===== config.mk =====
export PLATFORM = asap7
export DESIGN_NAME = d_bus_router_flat
export DESIGN_NICKNAME = d
export VERILOG_FILES = /design/src/rtl/d_bus_router_if.sv /design/src/rtl/d_bus_router.sv /design/src/flat_wrapper.sv
export SDC_FILE = /design/constraint.sdc
export NUM_CORES = 1
export LEC_CHECK = 0
export ABC_AREA = 0
export BUFFER_PORTS_ARGS = -buffer_cell BUFx2_ASAP7_75t_R
export CAP_MARGIN = 20
export CORE_ASPECT_RATIO = 0.9
export CORE_MARGIN = 1.5
export CORE_UTILIZATION = 49
export CORNER = BC
export DETAILED_ROUTE_END_ITERATION = 16
export PLACE_DENSITY = 0.94
export SYNTH_ARGS = -nofsm -noshare
export SYNTH_HDL_FRONTEND = slang
export SYNTH_SLANG_ARGS = --single-unit

===== constraint.sdc =====
# times in ps, capacitances in fF
create_clock -name clk -period 430 [get_ports clk]
set_clock_uncertainty 20 [all_clocks]
set_input_delay 43 -clock clk [delete_from_list [all_inputs] [get_ports clk]]
set_output_delay 43 -clock clk [all_outputs]
set_load 2 [all_outputs]

===== src/rtl/d_bus_router_if.sv =====
// Core data-bus and slave-port signals of the data-side bus router.
// The slave modport is the router's view; master is the core plus slave devices.
interface d_bus_router_if #(
    parameter int XLEN     = 32,
    parameter int ADDR_LEN = 16,
    parameter int NSLV     = 4
);
    logic [ADDR_LEN-1:0]  addr;
    logic                 rd_req;
    logic                 wr_req;
    logic [XLEN/8-1:0]    be;
    logic [XLEN-1:0]      wr_data;
    logic                 rd_ready;
    logic                 wr_ready;
    logic [XLEN-1:0]      rd_data;
    logic                 bus_err;

    logic [ADDR_LEN-1:0]  slv_addr;
    logic [XLEN/8-1:0]    slv_be;
    logic [XLEN-1:0]      slv_wr_data;
    logic [NSLV-1:0]      slv_rd_req;
    logic [NSLV-1:0]      slv_wr_req;
    logic [NSLV*XLEN-1:0] slv_rd_data;
    logic [NSLV-1:0]      slv_rd_ready;
    logic [NSLV-1:0]      slv_wr_ready;

    modport master (
        output addr, rd_req, wr_req, be, wr_data,
        output slv_rd_data, slv_rd_ready, slv_wr_ready,
        input  rd_ready, wr_ready, rd_data, bus_err,
        input  slv_addr, slv_be, slv_wr_data, slv_rd_req, slv_wr_req
    );

    modport slave (
        input  addr, rd_req, wr_req, be, wr_data,
        input  slv_rd_data, slv_rd_ready, slv_wr_ready,
        output rd_ready, wr_ready, rd_data, bus_err,
        output slv_addr, slv_be, slv_wr_data, slv_rd_req, slv_wr_req
    );
endinterface


===== src/rtl/d_bus_router.sv =====
// Routes one core data-bus transaction to an address-decoded slave port,
// with lowest-index priority, unmapped-address error and a slave watchdog.
//   state  | meaning
//   IDLE   | waiting for rd_req/wr_req; latches request and decode result
//   ACCESS | request driven to selected slave; watchdog counting
//   DONE   | one-cycle rd_ready/wr_ready pulse with bus_err
module d_bus_router #(
    parameter int                       XLEN     = 32,
    parameter int                       ADDR_LEN = 16,
    parameter int                       NSLV     = 4,
    parameter logic [NSLV*ADDR_LEN-1:0] SLV_BASE = '0,
    parameter logic [NSLV*ADDR_LEN-1:0] SLV_MASK = '0,
    parameter int                       TIMEOUT  = 64
) (
    input logic           clk,
    input logic           rstb,
    d_bus_router_if.slave bus
);
    localparam int SEL_W = (NSLV > 1) ? $clog2(NSLV) : 1;
    localparam int CNT_W = $clog2(TIMEOUT);
    localparam int BE_W  = XLEN / 8;

    typedef enum logic [1:0] {IDLE, ACCESS, DONE} state_t;

    state_t              state;
    state_t              state_nx;

    logic [ADDR_LEN-1:0] off_q;
    logic [BE_W-1:0]     be_q;
    logic [XLEN-1:0]     wdata_q;
    logic [XLEN-1:0]     rdata_q;
    logic [SEL_W-1:0]    sel_q;
    logic                op_wr_q;
    logic                err_q;
    logic [CNT_W-1:0]    cnt_q;

    logic                hit;
    logic [SEL_W-1:0]    hit_idx;
    logic [ADDR_LEN-1:0] hit_mask;
    logic                req;
    logic                sel_rdy;
    logic                tmo;
    logic [XLEN-1:0]     sel_rdata;

    // Walk downwards so the lowest matching index is the one left standing.
    always_comb begin
        hit      = 1'b0;
        hit_idx  = '0;
        hit_mask = '0;
        for (int i = NSLV - 1; i >= 0; i--) begin
            if ((bus.addr & SLV_MASK[i*ADDR_LEN +: ADDR_LEN]) ==
                (SLV_BASE[i*ADDR_LEN +: ADDR_LEN] & SLV_MASK[i*ADDR_LEN +: ADDR_LEN])) begin
                hit      = 1'b1;
                hit_idx  = SEL_W'(i);
                hit_mask = SLV_MASK[i*ADDR_LEN +: ADDR_LEN];
            end
        end
    end

    assign req       = bus.rd_req | bus.wr_req;
    assign sel_rdy   = op_wr_q ? bus.slv_wr_ready[sel_q] : bus.slv_rd_ready[sel_q];
    assign sel_rdata = bus.slv_rd_data[sel_q*XLEN +: XLEN];
    assign tmo       = (cnt_q == CNT_W'(TIMEOUT - 1));

    always_ff @(posedge clk or negedge rstb) begin
        if (!rstb) state <= IDLE;
        else       state <= state_nx;
    end

    always_comb begin
        state_nx         = state;
        bus.slv_rd_req   = '0;
        bus.slv_wr_req   = '0;
        bus.rd_ready     = 1'b0;
        bus.wr_ready     = 1'b0;
        bus.bus_err      = 1'b0;
        case (state)
            IDLE: begin
                if (req) state_nx = hit ? ACCESS : DONE;
            end
            ACCESS: begin
                if (op_wr_q) bus.slv_wr_req[sel_q] = 1'b1;
                else         bus.slv_rd_req[sel_q] = 1'b1;
                if (sel_rdy || tmo) state_nx = DONE;
            end
            DONE: begin
                bus.rd_ready = ~op_wr_q;
                bus.wr_ready = op_wr_q;
                bus.bus_err  = err_q;
                state_nx     = IDLE;
            end
            default: state_nx = IDLE;
        endcase
    end

    // A ready in the timeout cycle takes precedence over the watchdog.
    always_ff @(posedge clk or negedge rstb) begin
        if (!rstb) begin
            off_q   <= '0;
            be_q    <= '0;
            wdata_q <= '0;
            rdata_q <= '0;
            sel_q   <= '0;
            op_wr_q <= 1'b0;
            err_q   <= 1'b0;
            cnt_q   <= '0;
        end else begin
            case (state)
                IDLE: begin
                    if (req) begin
                        off_q   <= bus.addr & ~hit_mask;
                        be_q    <= bus.be;
                        wdata_q <= bus.wr_data;
                        op_wr_q <= bus.wr_req;
                        sel_q   <= hit_idx;
                        err_q   <= ~hit;
                        cnt_q   <= '0;
                        if (!hit) rdata_q <= '0;
                    end
                end
                ACCESS: begin
                    if (sel_rdy) begin
                        err_q   <= 1'b0;
                        rdata_q <= op_wr_q ? '0 : sel_rdata;
                    end else if (tmo) begin
                        err_q   <= 1'b1;
                        rdata_q <= '0;
                    end else begin
                        cnt_q   <= cnt_q + CNT_W'(1);
                    end
                end
                default: ;
            endcase
        end
    end

    assign bus.slv_addr    = off_q;
    assign bus.slv_be      = be_q;
    assign bus.slv_wr_data = wdata_q;
    assign bus.rd_data     = rdata_q;
endmodule

===== src/flat_wrapper.sv =====
// flat-port wrapper written by rule: the top's interface ports become plain ports
module d_bus_router_flat 
#(
    parameter int                       XLEN     = 32,
    parameter int                       ADDR_LEN = 16,
    parameter int                       NSLV     = 4,
    parameter logic [NSLV*ADDR_LEN-1:0] SLV_BASE = '0,
    parameter logic [NSLV*ADDR_LEN-1:0] SLV_MASK = '0,
    parameter int                       TIMEOUT  = 64
)
  (clk, rstb, bus_addr, bus_rd_req, bus_wr_req, bus_be, bus_wr_data, bus_slv_rd_data, bus_slv_rd_ready, bus_slv_wr_ready, bus_rd_ready, bus_wr_ready, bus_rd_data, bus_bus_err, bus_slv_addr, bus_slv_be, bus_slv_wr_data, bus_slv_rd_req, bus_slv_wr_req);
  d_bus_router_if #(.XLEN(XLEN), .ADDR_LEN(ADDR_LEN), .NSLV(NSLV)) bus_i ();
  input logic clk;
  input logic rstb;
  input wire logic [$bits(bus_i.addr)-1:0] bus_addr;
  input wire logic [$bits(bus_i.rd_req)-1:0] bus_rd_req;
  input wire logic [$bits(bus_i.wr_req)-1:0] bus_wr_req;
  input wire logic [$bits(bus_i.be)-1:0] bus_be;
  input wire logic [$bits(bus_i.wr_data)-1:0] bus_wr_data;
  input wire logic [$bits(bus_i.slv_rd_data)-1:0] bus_slv_rd_data;
  input wire logic [$bits(bus_i.slv_rd_ready)-1:0] bus_slv_rd_ready;
  input wire logic [$bits(bus_i.slv_wr_ready)-1:0] bus_slv_wr_ready;
  output wire logic [$bits(bus_i.rd_ready)-1:0] bus_rd_ready;
  output wire logic [$bits(bus_i.wr_ready)-1:0] bus_wr_ready;
  output wire logic [$bits(bus_i.rd_data)-1:0] bus_rd_data;
  output wire logic [$bits(bus_i.bus_err)-1:0] bus_bus_err;
  output wire logic [$bits(bus_i.slv_addr)-1:0] bus_slv_addr;
  output wire logic [$bits(bus_i.slv_be)-1:0] bus_slv_be;
  output wire logic [$bits(bus_i.slv_wr_data)-1:0] bus_slv_wr_data;
  output wire logic [$bits(bus_i.slv_rd_req)-1:0] bus_slv_rd_req;
  output wire logic [$bits(bus_i.slv_wr_req)-1:0] bus_slv_wr_req;
  assign bus_i.addr = bus_addr;
  assign bus_i.rd_req = bus_rd_req;
  assign bus_i.wr_req = bus_wr_req;
  assign bus_i.be = bus_be;
  assign bus_i.wr_data = bus_wr_data;
  assign bus_i.slv_rd_data = bus_slv_rd_data;
  assign bus_i.slv_rd_ready = bus_slv_rd_ready;
  assign bus_i.slv_wr_ready = bus_slv_wr_ready;
  assign bus_rd_ready = bus_i.rd_ready;
  assign bus_wr_ready = bus_i.wr_ready;
  assign bus_rd_data = bus_i.rd_data;
  assign bus_bus_err = bus_i.bus_err;
  assign bus_slv_addr = bus_i.slv_addr;
  assign bus_slv_be = bus_i.slv_be;
  assign bus_slv_wr_data = bus_i.slv_wr_data;
  assign bus_slv_rd_req = bus_i.slv_rd_req;
  assign bus_slv_wr_req = bus_i.slv_wr_req;
  d_bus_router #(.XLEN(XLEN), .ADDR_LEN(ADDR_LEN), .NSLV(NSLV), .SLV_BASE(SLV_BASE), .SLV_MASK(SLV_MASK), .TIMEOUT(TIMEOUT)) u_core (.clk(clk), .rstb(rstb), .bus(bus_i));
endmodule

==> impl_metrics.tcl, run 1 <==
set metrics [dict create \
    synthSimpleGateAreaFrac_pct 15.75 \
    avgSynthCellArea_um2 0.1439 \
    synth_cell_type_count 31 \
    drc_errors 0 \
    r2r-end "u_core.bus.slv_wr_data[9]" \
    cts-resized-gates 0 \
    tritoncts "built" \
    reg2reg_depth 4 \
    multiInputGateArea_um2 19.83 \
    fmax_mhz 3656 \
    path_cells "OA211x2, BUFx6f, NOR2x1, AO21x1" \
    p_int_uw 1041 \
    timing.final.crit_share_pct 63.61 \
    rsz0062_at_grt "false" \
    synth_comb_area_leader "compound AO/OA/AOI/OAI gates" \
    synth.ff_latch_count 94 \
    grt_max_degree 65 \
    arrival_ps 287 \
    pwr-share-comb_pct 49.3 \
    initial_utilization_pct 50.04 \
    hold_end "u_core.op_wr_q" \
    crit_path_end_kind "flip-flop" \
    synth_seq_area_share_pct 57.18 \
    clkPwrFrac_pct 14.7 \
    wl_per_cell_um 1.867 \
    yosysTopAreaCellShare_pct 57.18 \
    grt_pass1_wl_um 2715 \
    wirelength_um 1706 \
    clockRootBuffer "BUFx4" \
    drt_pass1_iterations 2 \
    htreeDepth 3 \
    r2r_slack_ps 156 \
    io_buffers 178 \
    first_iter_violations 201 \
    power.total_uw 1702 \
    die_h_um 13.70 \
    synth_warnings 1 \
    cp.required_ps 444 \
    grt_pass1_vias 5441 \
    gp_congestion 0.5583 \
    maxSlewHeadroom_pct 51.95 \
    rr_startpoint "u_core.state[0]" \
    synth_top_area_cell "DFFASRHQNx1" \
    worst_setup_path_start_kind "flip-flop" \
    mostFrequentLayoutCell "BUFx2" \
    hold_depth 3 \
    n_fill_cell 519 \
    postRouteAntennaNets 0 \
    vias_per_cell 6.050 \
    drive_gt1_share_pct 45.10 \
    die_w_um 14.89 \
    cp_slowest_cell "OA211x2" \
    track_usage_pct 10.13 \
    routed-wl-m3_um 921 \
    crit_type "reg2reg" \
    critPathMaxFanout 64 \
    hold_class "in2reg" \
    fin_setup_tns_ps 0 \
    netlist_top_cells_area "DFFASRHQNx1, AO21x1, NOR2x1, INVx1, AND3x1" \
    clk_pin_slew_ps 20 \
    seq_power_share_pct 36.0 \
    p_per_area_nw_per_um2 18470 \
    vias 5530 \
    die_area_um2 203.9 \
    hp-start "bus_wr_req" \
    n_antenna_cell 0 \
    io_pins 287 \
    slew_viol_final 0 \
    ir_drop_v 0.005313 \
    hold_viol_final 0 \
    insertion_delay_ps 47 \
    period_needed_ps 273.5 \
    final_nets 1023 \
    yosys.area_share.xor_xnor_pct 0.2574 \
    dr_wl_m4_um 156 \
    regArea_um2 35.63 \
    setup_viol_count_final 0 \
    clk_path_buf_depth 2 \
    maxCapViolations 0 \
    synthCells 433 \
    status "complete, no violations" \
    grt_overflow 0 \
    tightest_slew_ps 153.8 \
    core_um2 124.5 \
    crit_family "compound AO/OA/AOI/OAI gates" \
    yosys.area_share.adder_pct 0 \
    p_switching_uw 660.4 \
    final_cell_mix "BUFx2, INVx1, DFFASRHQNx1, TIEHIx1, AO21x1" \
    synth_compound_area_share_pct 15.82 \
    cts_sinks 94 \
    power.share.switching_pct 38.81 \
    areaGrowthSynthToFinish_pct 47.82 \
    cts_buffers 9 \
    hpwl_um 1128 \
    cp_slowest_stage_delay_ps 66 \
    row_count 39 \
    drt-m2-wl_um 506 \
    netlist_area_um2 62.32 \
    critical_path_buf_inv_count 1 \
    leakagePower_uw 0.04137 \
]
worst register-to-register path, stage delays in order (launching register included):
cell and delay (ps):
DFFASRHQNx1 63, OA211x2 67, BUFx6f 45, NOR2x1 48, AO21x1 16
sequential cells by signal (all words and copies together) (netlist names):
| register | count |
|---|---|
| u_core.err_q | 1 |
| u_core.state | 2 |
| u_core.bus.rd_data | 32 |
| u_core.bus.slv_be | 4 |
| u_core.bus.slv_wr_data | 32 |
| u_core.op_wr_q | 1 |
| u_core.bus.slv_addr | 16 |
| u_core.cnt_q | 6 |
power groups by stage:
stage          Clock (uW)  Sequential (uW)  Combinational [uW]
6_report              251              613                 838
4_1_cts               251              610                 827
3_3_place_gp            0              615                 783
2_1_floorplan           0              599                 618
3_5_place_dp            0              619                 796
5_1_grt               262              621                 874
per-stage QoR:
stage / hold slack [ps] / setup slack, ps / instances / instance area, um2 / util [%]
finish: 3.590 / 156.5 / 914 / 92.12 / 73.97
global route: 0.9351 / 148.9 / 914 / 92.12 / 73.97
CTS: 2.217 / 178.2 / 914 / 92.12 / 73.97
detailed placement: 18.29 / 182.7 / 760 / 79.68 / 63.99
global placement: 18.22 / 185.3 / 760 / 79.68 / 63.99
floorplan: 6.097 / 232.7 / 531 / 66.60 / -
layer usage:
metal	share of wire [%]	up-vias	global-route usage, %
M1	-	2038	-
M2	30	2905	18.82
M3	54	452	22.78
M4	9.1	135	2.532
M5	7.2	0	5.099
M6	0	0	0
M7	0	-	0
timing repair:
action | CTS | global route
setup buffers | 0 | 0
hold endpoints to repair | 92 | 0
hold buffers | 138 | 0
Yosys cell counts:
cell and n:
AND2x2 2, AND3x1 40, AND5x1 2, AO21x1 62, AO21x2 25, AO31x2 1
AO32x1 2, AOI21x1 3, BUFx2 19, BUFx3 7, BUFx4f 1, BUFx6f 3
DFFASRHQNx1 94, INVx1 95, INVx2 1, NAND2x1 2, NOR2x1 54, OA211x2 3
OA21x2 1, OA221x2 1, OA22x2 1, OAI21x1 2, OR2x2 1, OR2x4 1
OR2x6 1, OR3x1 2, OR4x1 1, OR4x2 3, TIEHIx1 1, TIELOx1 1
XNOR2x2 1
how the worst max path moves through the flow:
stage               startpoint                        end  depth (start not counted)  slack, ps
2_1_floorplan  u_core.cnt_q[1]     u_core.bus.rd_data[22]                          5        233
3_3_place_gp   u_core.state[0]  u_core.bus.slv_wr_data[4]                          4        185
3_5_place_dp   u_core.state[0]  u_core.bus.slv_wr_data[0]                          4        183
4_1_cts        u_core.state[0]  u_core.bus.slv_wr_data[0]                          4        178
5_1_grt        u_core.state[1]  u_core.bus.slv_wr_data[9]                          4        149
6_report       u_core.state[0]  u_core.bus.slv_wr_data[9]                          4        156
kinds of logic after synthesis:
family          Yosys count
xor+xnor                  1
compound gates          101
simple gates            109
flops                    94
buf+inv                 126
other cells               2
final cells by class:
cell class | count | area share [%]
clock buffer | 16 | 2.580
inverter | 96 | 4.574
multi-input combinational | 211 | 21.53
sequential | 94 | 38.68
tap | 78 | 2.469
tie | 100 | 4.748
timing repair buffer | 319 | 25.42
(Power assumes the default switching activity.)
==> run 2, diff against run 1 <==
--- a/config.mk
+++ b/config.mk
@@ -10,10 +10,10 @@
 export CAP_MARGIN = 20
 export CORE_ASPECT_RATIO = 0.9
 export CORE_MARGIN = 1.5
-export CORE_UTILIZATION = 49
+export CORE_UTILIZATION = 41
 export CORNER = BC
 export DETAILED_ROUTE_END_ITERATION = 16
-export PLACE_DENSITY = 0.94
+export PLACE_DENSITY = 0.85
 export SYNTH_ARGS = -nofsm -noshare
 export SYNTH_HDL_FRONTEND = slang
 export SYNTH_SLANG_ARGS = --single-unit
==> constraint.sdc (replaced) <==
# times in ps, capacitances in fF
create_clock -name clk -period 240 [get_ports clk]
set_clock_uncertainty 20 [all_clocks]
set_input_delay 24 -clock clk [delete_from_list [all_inputs] [get_ports clk]]
set_output_delay 24 -clock clk [all_outputs]
set_load 2 [all_outputs]
==> run 2 against run 1 <==
Non-clock buffer count up 158; largest cell class unchanged; count of clock-buffer cells in the layout down 2; critical endpoint is now u_core.bus.slv_wr_data[21]; combinational power increased by 120%; final cell count rose by 18%; critical path depth increased by 1; utilization shrank 3.4 points; global-route usage down 1.6 points; die area increased by 15%; sequential power up 78%.
==> impl_metrics.tcl, run 2 (same netlist as run 1, synthesis figures left out) <==
set metrics [dict create \
    postRouteAntennaNets 0 \
    vias 6168 \
    fmax_mhz 4337 \
    cts-resized-gates 0 \
    insertion_delay_ps 48 \
    die_area_um2 235.1 \
    grt_pass1_wl_um 2567 \
    gp_congestion 0.5789 \
    core_um2 147.0 \
    tightest_slew_ps 116.2 \
    cts_buffers 9 \
    grt_pass1_vias 5171 \
    crit_path_end_kind "flip-flop" \
    p_per_area_nw_per_um2 32050 \
    worst_setup_path_start_kind "flip-flop" \
    die_w_um 16.00 \
    cts_sinks 94 \
    grt_max_degree 51 \
    drc_errors 0 \
    initial_utilization_pct 42.40 \
    status "complete, no violations" \
    wirelength_um 1869 \
    mostFrequentLayoutCell "BUFx2" \
    cp.required_ps 256 \
    vias_per_cell 5.722 \
    tritoncts "built" \
    hp-start "bus_addr[6]" \
    hold_depth 5 \
    drt_pass1_iterations 3 \
    row_count 42 \
    setup_viol_count_final 0 \
    clk_pin_slew_ps 21 \
    hpwl_um 1124 \
    crit_type "reg2reg" \
    final_nets 1181 \
    fin_setup_tns_ps 0 \
    ir_drop_v 0.01305 \
    grt_overflow 0 \
    htreeDepth 3 \
    critPathMaxFanout 36 \
    hold_class "in2reg" \
    slew_viol_final 0 \
    rsz0062_at_grt "false" \
    clockRootBuffer "BUFx4" \
    track_usage_pct 8.497 \
    timing.final.crit_share_pct 96.07 \
    maxCapViolations 0 \
    hold_viol_final 0 \
    first_iter_violations 173 \
    rr_startpoint "u_core.state[0]" \
    holdWs_ps 3.249 \
    io_buffers 178 \
    leakagePower_uw 0.04878 \
    wl_per_cell_um 1.734 \
    period_needed_ps 230.6 \
    crit_path_start "u_core.state[0]" \
    clk_path_buf_depth 2 \
    reg2reg_depth 5 \
    maxSlewHeadroom_pct 63.69 \
    drive_gt1_share_pct 53.82 \
    die_h_um 14.70 \
    n_antenna_cell 0 \
    arrival_ps 246 \
    io_pins 287 \
    final_cell_mix "BUFx2, INVx1, DFFASRHQNx1, TIEHIx1, AO21x1" \
    areaGrowthSynthToFinish_pct 66.38 \
]
==> run 2: cell types whose count changed in the layout (fill, tap and decap cells not counted) <==
cell / delta
BUFx2: +147
INVx3: +2
BUFx6f: +3
BUFx12: -3
BUFx3: +9
==> run 2: final cells by class <==
cell class | instances | area [um2]
well taps | 84 | 2.449
clock inverters | 2 | 0.1458
multi-input cells | 211 | 19.83
repair buffers | 477 | 35.28
inverters | 96 | 4.214
flip-flops and latches | 94 | 35.63
tie cells | 100 | 4.374
fillers | 660 | 43.29
clock buffers | 14 | 1.750
==> run 2: power breakdown <==
group | total, uW | internal [uW] | switching (uW)
sequential | 1090 | 912 | 178
combinational | 1860 | 955 | 900
clock | 378 | 183 | 194
==> run 2: final timing paths <==
path	end	slack (ps)
setup / recovery	u_core.bus.slv_wr_data[21]	9
max in group asynchronous	u_core.state[0]	124
setup reg to reg	u_core.bus.slv_wr_data[21]	9
hold reg to reg	u_core.cnt_q[5]	20
hold / removal	u_core.bus.slv_addr[6]	3
min in group asynchronous	u_core.bus.slv_addr[5]	7
==> run 2: per-layer routing <==
metal	up-vias	wire, um	part of all wire [%]	track usage, %
M7	-	0	0	0
M6	0	0	0	0
M5	0	140	7.5	4.661
M4	124	184	9.8	2.763
M3	482	944	51	16.65
M2	3208	599	32	17.80
M1	2354	-	-	-
==> run 2: timing repair <==
item                       CTS  global route
hold endpoints to repair   182            54
hold buffers               161           123
setup buffers                0             4
setup endpoints to repair    0            21
==> run 2: critical path, cell delays in order (launching register included) <==
cell	delay [ps]
DFFASRHQNx1	64
OA211x2	51
BUFx6f	29
NOR2x1	14
AO21x1	13
BUFx2	13
==> run 2: per-stage QoR <==
| stage | util, % | cells | area [um2] | worst slack [ps] | power, uW |
|---|---|---|---|---|---|
| after CTS | 64.21 | 951 | 94.36 | 3.778 | 3198 |
| after detailed placement | 54.93 | 774 | 80.73 | 20.50 | 2572 |
| final | 70.55 | 1078 | 103.7 | 9.431 | 3322 |
| after global routing | 70.55 | 1078 | 103.7 | 4.384 | 3436 |
| after global placement | 54.93 | 774 | 80.73 | 20.85 | 2556 |
| after floorplan | - | 531 | 66.60 | 42.69 | 2181 |
==> run 3, diff against run 2 <==
--- a/config.mk
+++ b/config.mk
@@ -8,12 +8,14 @@
 export ABC_AREA = 0
 export BUFFER_PORTS_ARGS = -buffer_cell BUFx2_ASAP7_75t_R
 export CAP_MARGIN = 20
+export CELL_PAD_IN_SITES_DETAIL_PLACEMENT = 0
+export CELL_PAD_IN_SITES_GLOBAL_PLACEMENT = 1
 export CORE_ASPECT_RATIO = 0.9
 export CORE_MARGIN = 1.5
-export CORE_UTILIZATION = 41
+export CORE_UTILIZATION = 31
 export CORNER = BC
 export DETAILED_ROUTE_END_ITERATION = 16
-export PLACE_DENSITY = 0.85
+export PLACE_DENSITY = 0.86
 export SYNTH_ARGS = -nofsm -noshare
 export SYNTH_HDL_FRONTEND = slang
 export SYNTH_SLANG_ARGS = --single-unit
==> run 3 against run 2 <==
Register-to-register slack barely moved; design area increased by 0.31%; sequential share of layout area is 0.11 points lower; critical path depth is 2 higher; maximum frequency decreased by 0.39%; first-iteration DRC count is 17% lower; count of clock-buffer cells in the layout is the same; power down 1.7%; utilization shrank 18 points; combinational power barely moved; clock power decreased by 5.8%; critical endpoint is now u_core.bus.rd_data[5]; largest cell class unchanged.
==> impl_metrics.tcl, run 3 (same netlist as run 1, synthesis figures left out) <==
set metrics [dict create \
    status "complete, no violations" \
    crit_end "u_core.bus.rd_data[5]" \
    core_um2 197.2 \
    dr_wl_m4_um 152 \
    r2r_slack_ps 9 \
    clk_pin_slew_ps 23 \
    r2r-end "u_core.bus.rd_data[5]" \
    setup_viol_count_final 0 \
    track_usage_pct 6.545 \
    leakagePower_uw 0.04878 \
    dp_slack_ps 27.00 \
    reg2reg_depth 7 \
    arrival_ps 246 \
    final_nets 1179 \
    period_needed_ps 231.5 \
    crit_type "reg2reg" \
    drt-m2-wl_um 618 \
    tritoncts "built" \
    maxSlewHeadroom_pct 68.13 \
    n_fill_cell 958 \
    n_antenna_cell 0 \
    drive_gt1_share_pct 53.73 \
    cp.required_ps 255 \
    clockRootBuffer "BUFx4" \
    p_per_area_nw_per_um2 31390 \
    die_area_um2 295.2 \
    tightest_slew_ps 102.0 \
    vias 6000 \
    row_count 49 \
    drt_pass1_iterations 3 \
    crit_path_start "u_core.state[0]" \
    use_m2_pct 13.58 \
    top_usage_layer "M2" \
    die_h_um 16.45 \
    timing.final.crit_share_pct 96.44 \
    worst_setup_path_start_kind "flip-flop" \
    die_w_um 17.94 \
    fin_setup_tns_ps 0 \
    first_iter_violations 143 \
    cts_sinks 94 \
    vias_per_cell 5.505 \
    postRouteAntennaNets 0 \
    htreeDepth 3 \
    wirelength_um 1778 \
    slew_viol_final 0 \
    gp_congestion 0.5212 \
    ir_drop_v 0.008596 \
    grt_overflow 0 \
    hpwl_um 1132 \
    rr_startpoint "u_core.state[0]" \
    grt_util_m4_pct 2.160 \
    insertion_delay_ps 49 \
    mostFrequentLayoutCell "BUFx2" \
    grt_pass1_vias 5167 \
    routed-wl-m3_um 877 \
    maxCapViolations 0 \
    critPathMaxFanout 27 \
    hold_viol_final 0 \
    cts_buffers 9 \
    hold_class "in2reg" \
    io_pins 287 \
    power.total_uw 3265 \
    io_buffers 178 \
    use_m3_pct 13.26 \
    grt_max_degree 50 \
    areaGrowthSynthToFinish_pct 66.89 \
    clk_path_buf_depth 2 \
    drc_errors 0 \
    grt_pass1_wl_um 2499 \
    initial_utilization_pct 31.60 \
    fmax_mhz 4320 \
    rsz0062_at_grt "false" \
    wl_per_cell_um 1.631 \
    final_cell_mix "BUFx2, INVx1, DFFASRHQNx1, TIEHIx1, AO21x1" \
    crit_path_end_kind "flip-flop" \
    setup_ws_ps 8.537 \
]
run 3: worst min-delay path by stage:
stage	cells past startpoint	end	from	slack [ps]
2_1_floorplan	0	u_core.bus.rd_data[0]	rstb	-13
3_3_place_gp	1	u_core.bus.slv_addr[12]	rstb	8
3_5_place_dp	1	u_core.bus.slv_addr[12]	rstb	8
4_1_cts	3	u_core.bus.rd_data[1]	bus_slv_rd_data[1]	-29
5_1_grt	5	u_core.bus.slv_wr_data[0]	bus_wr_data[0]	-0.07
6_report	5	u_core.bus.slv_wr_data[9]	bus_wr_data[9]	1
run 3: area by class of cell:
cell class	instances	area, um2	area share (%)
clock buffer	14	1.545	1.486
clock inverter	2	0.1750	0.1682
inverter	96	4.214	4.052
multi-input combinational	211	19.83	19.07
sequential	94	35.63	34.26
tap	98	2.858	2.748
tie	100	4.374	4.206
timing repair buffer	475	35.37	34.01
run 3: per-stage QoR:
step                      hold WS (ps)  util [%]  cells  cell area, um2
after detailed placement         8.480     41.21    786           81.25
after CTS                       -28.95     48.11    965           94.86
after global routing          -0.06901     52.74   1090           104.0
final                            1.252     52.74   1090           104.0
after floorplan                 -12.90         -    531           66.60
after global placement           8.458     41.21    786           81.25
run 3: per-layer routing:
layer,part of all wire (%),vias to the layer above
M7,0,-
M6,0,0
M5,7.3,0
M4,8.5,124
M3,49,382
M2,35,3144
M1,-,2350
run 3: worst max-delay path, stage by stage (launching register included):
cell and delay, ps:
DFFASRHQNx1 48, BUFx3 21, INVx2 12, AND2x2 33, BUFx6f 25, AND3x1 23, BUFx2 14, AO21x1 11
run 3: repair_timing:
| item | CTS | global route |
|---|---|---|
| hold buffers | 163 | 123 |
| gates resized for setup | 0 | 0 |
| endpoints found under the hold margin | 182 | 54 |
| setup buffers | 0 | 2 |
| setup endpoints to repair | 0 | 3 |
run 3: power by group:
part           switching [uW]  leakage (uW)  internal (uW)
registers                 172        0.0105            911
logic                     882        0.0369            943
clock network             198       0.00133            158
total                    1250        0.0488           2010
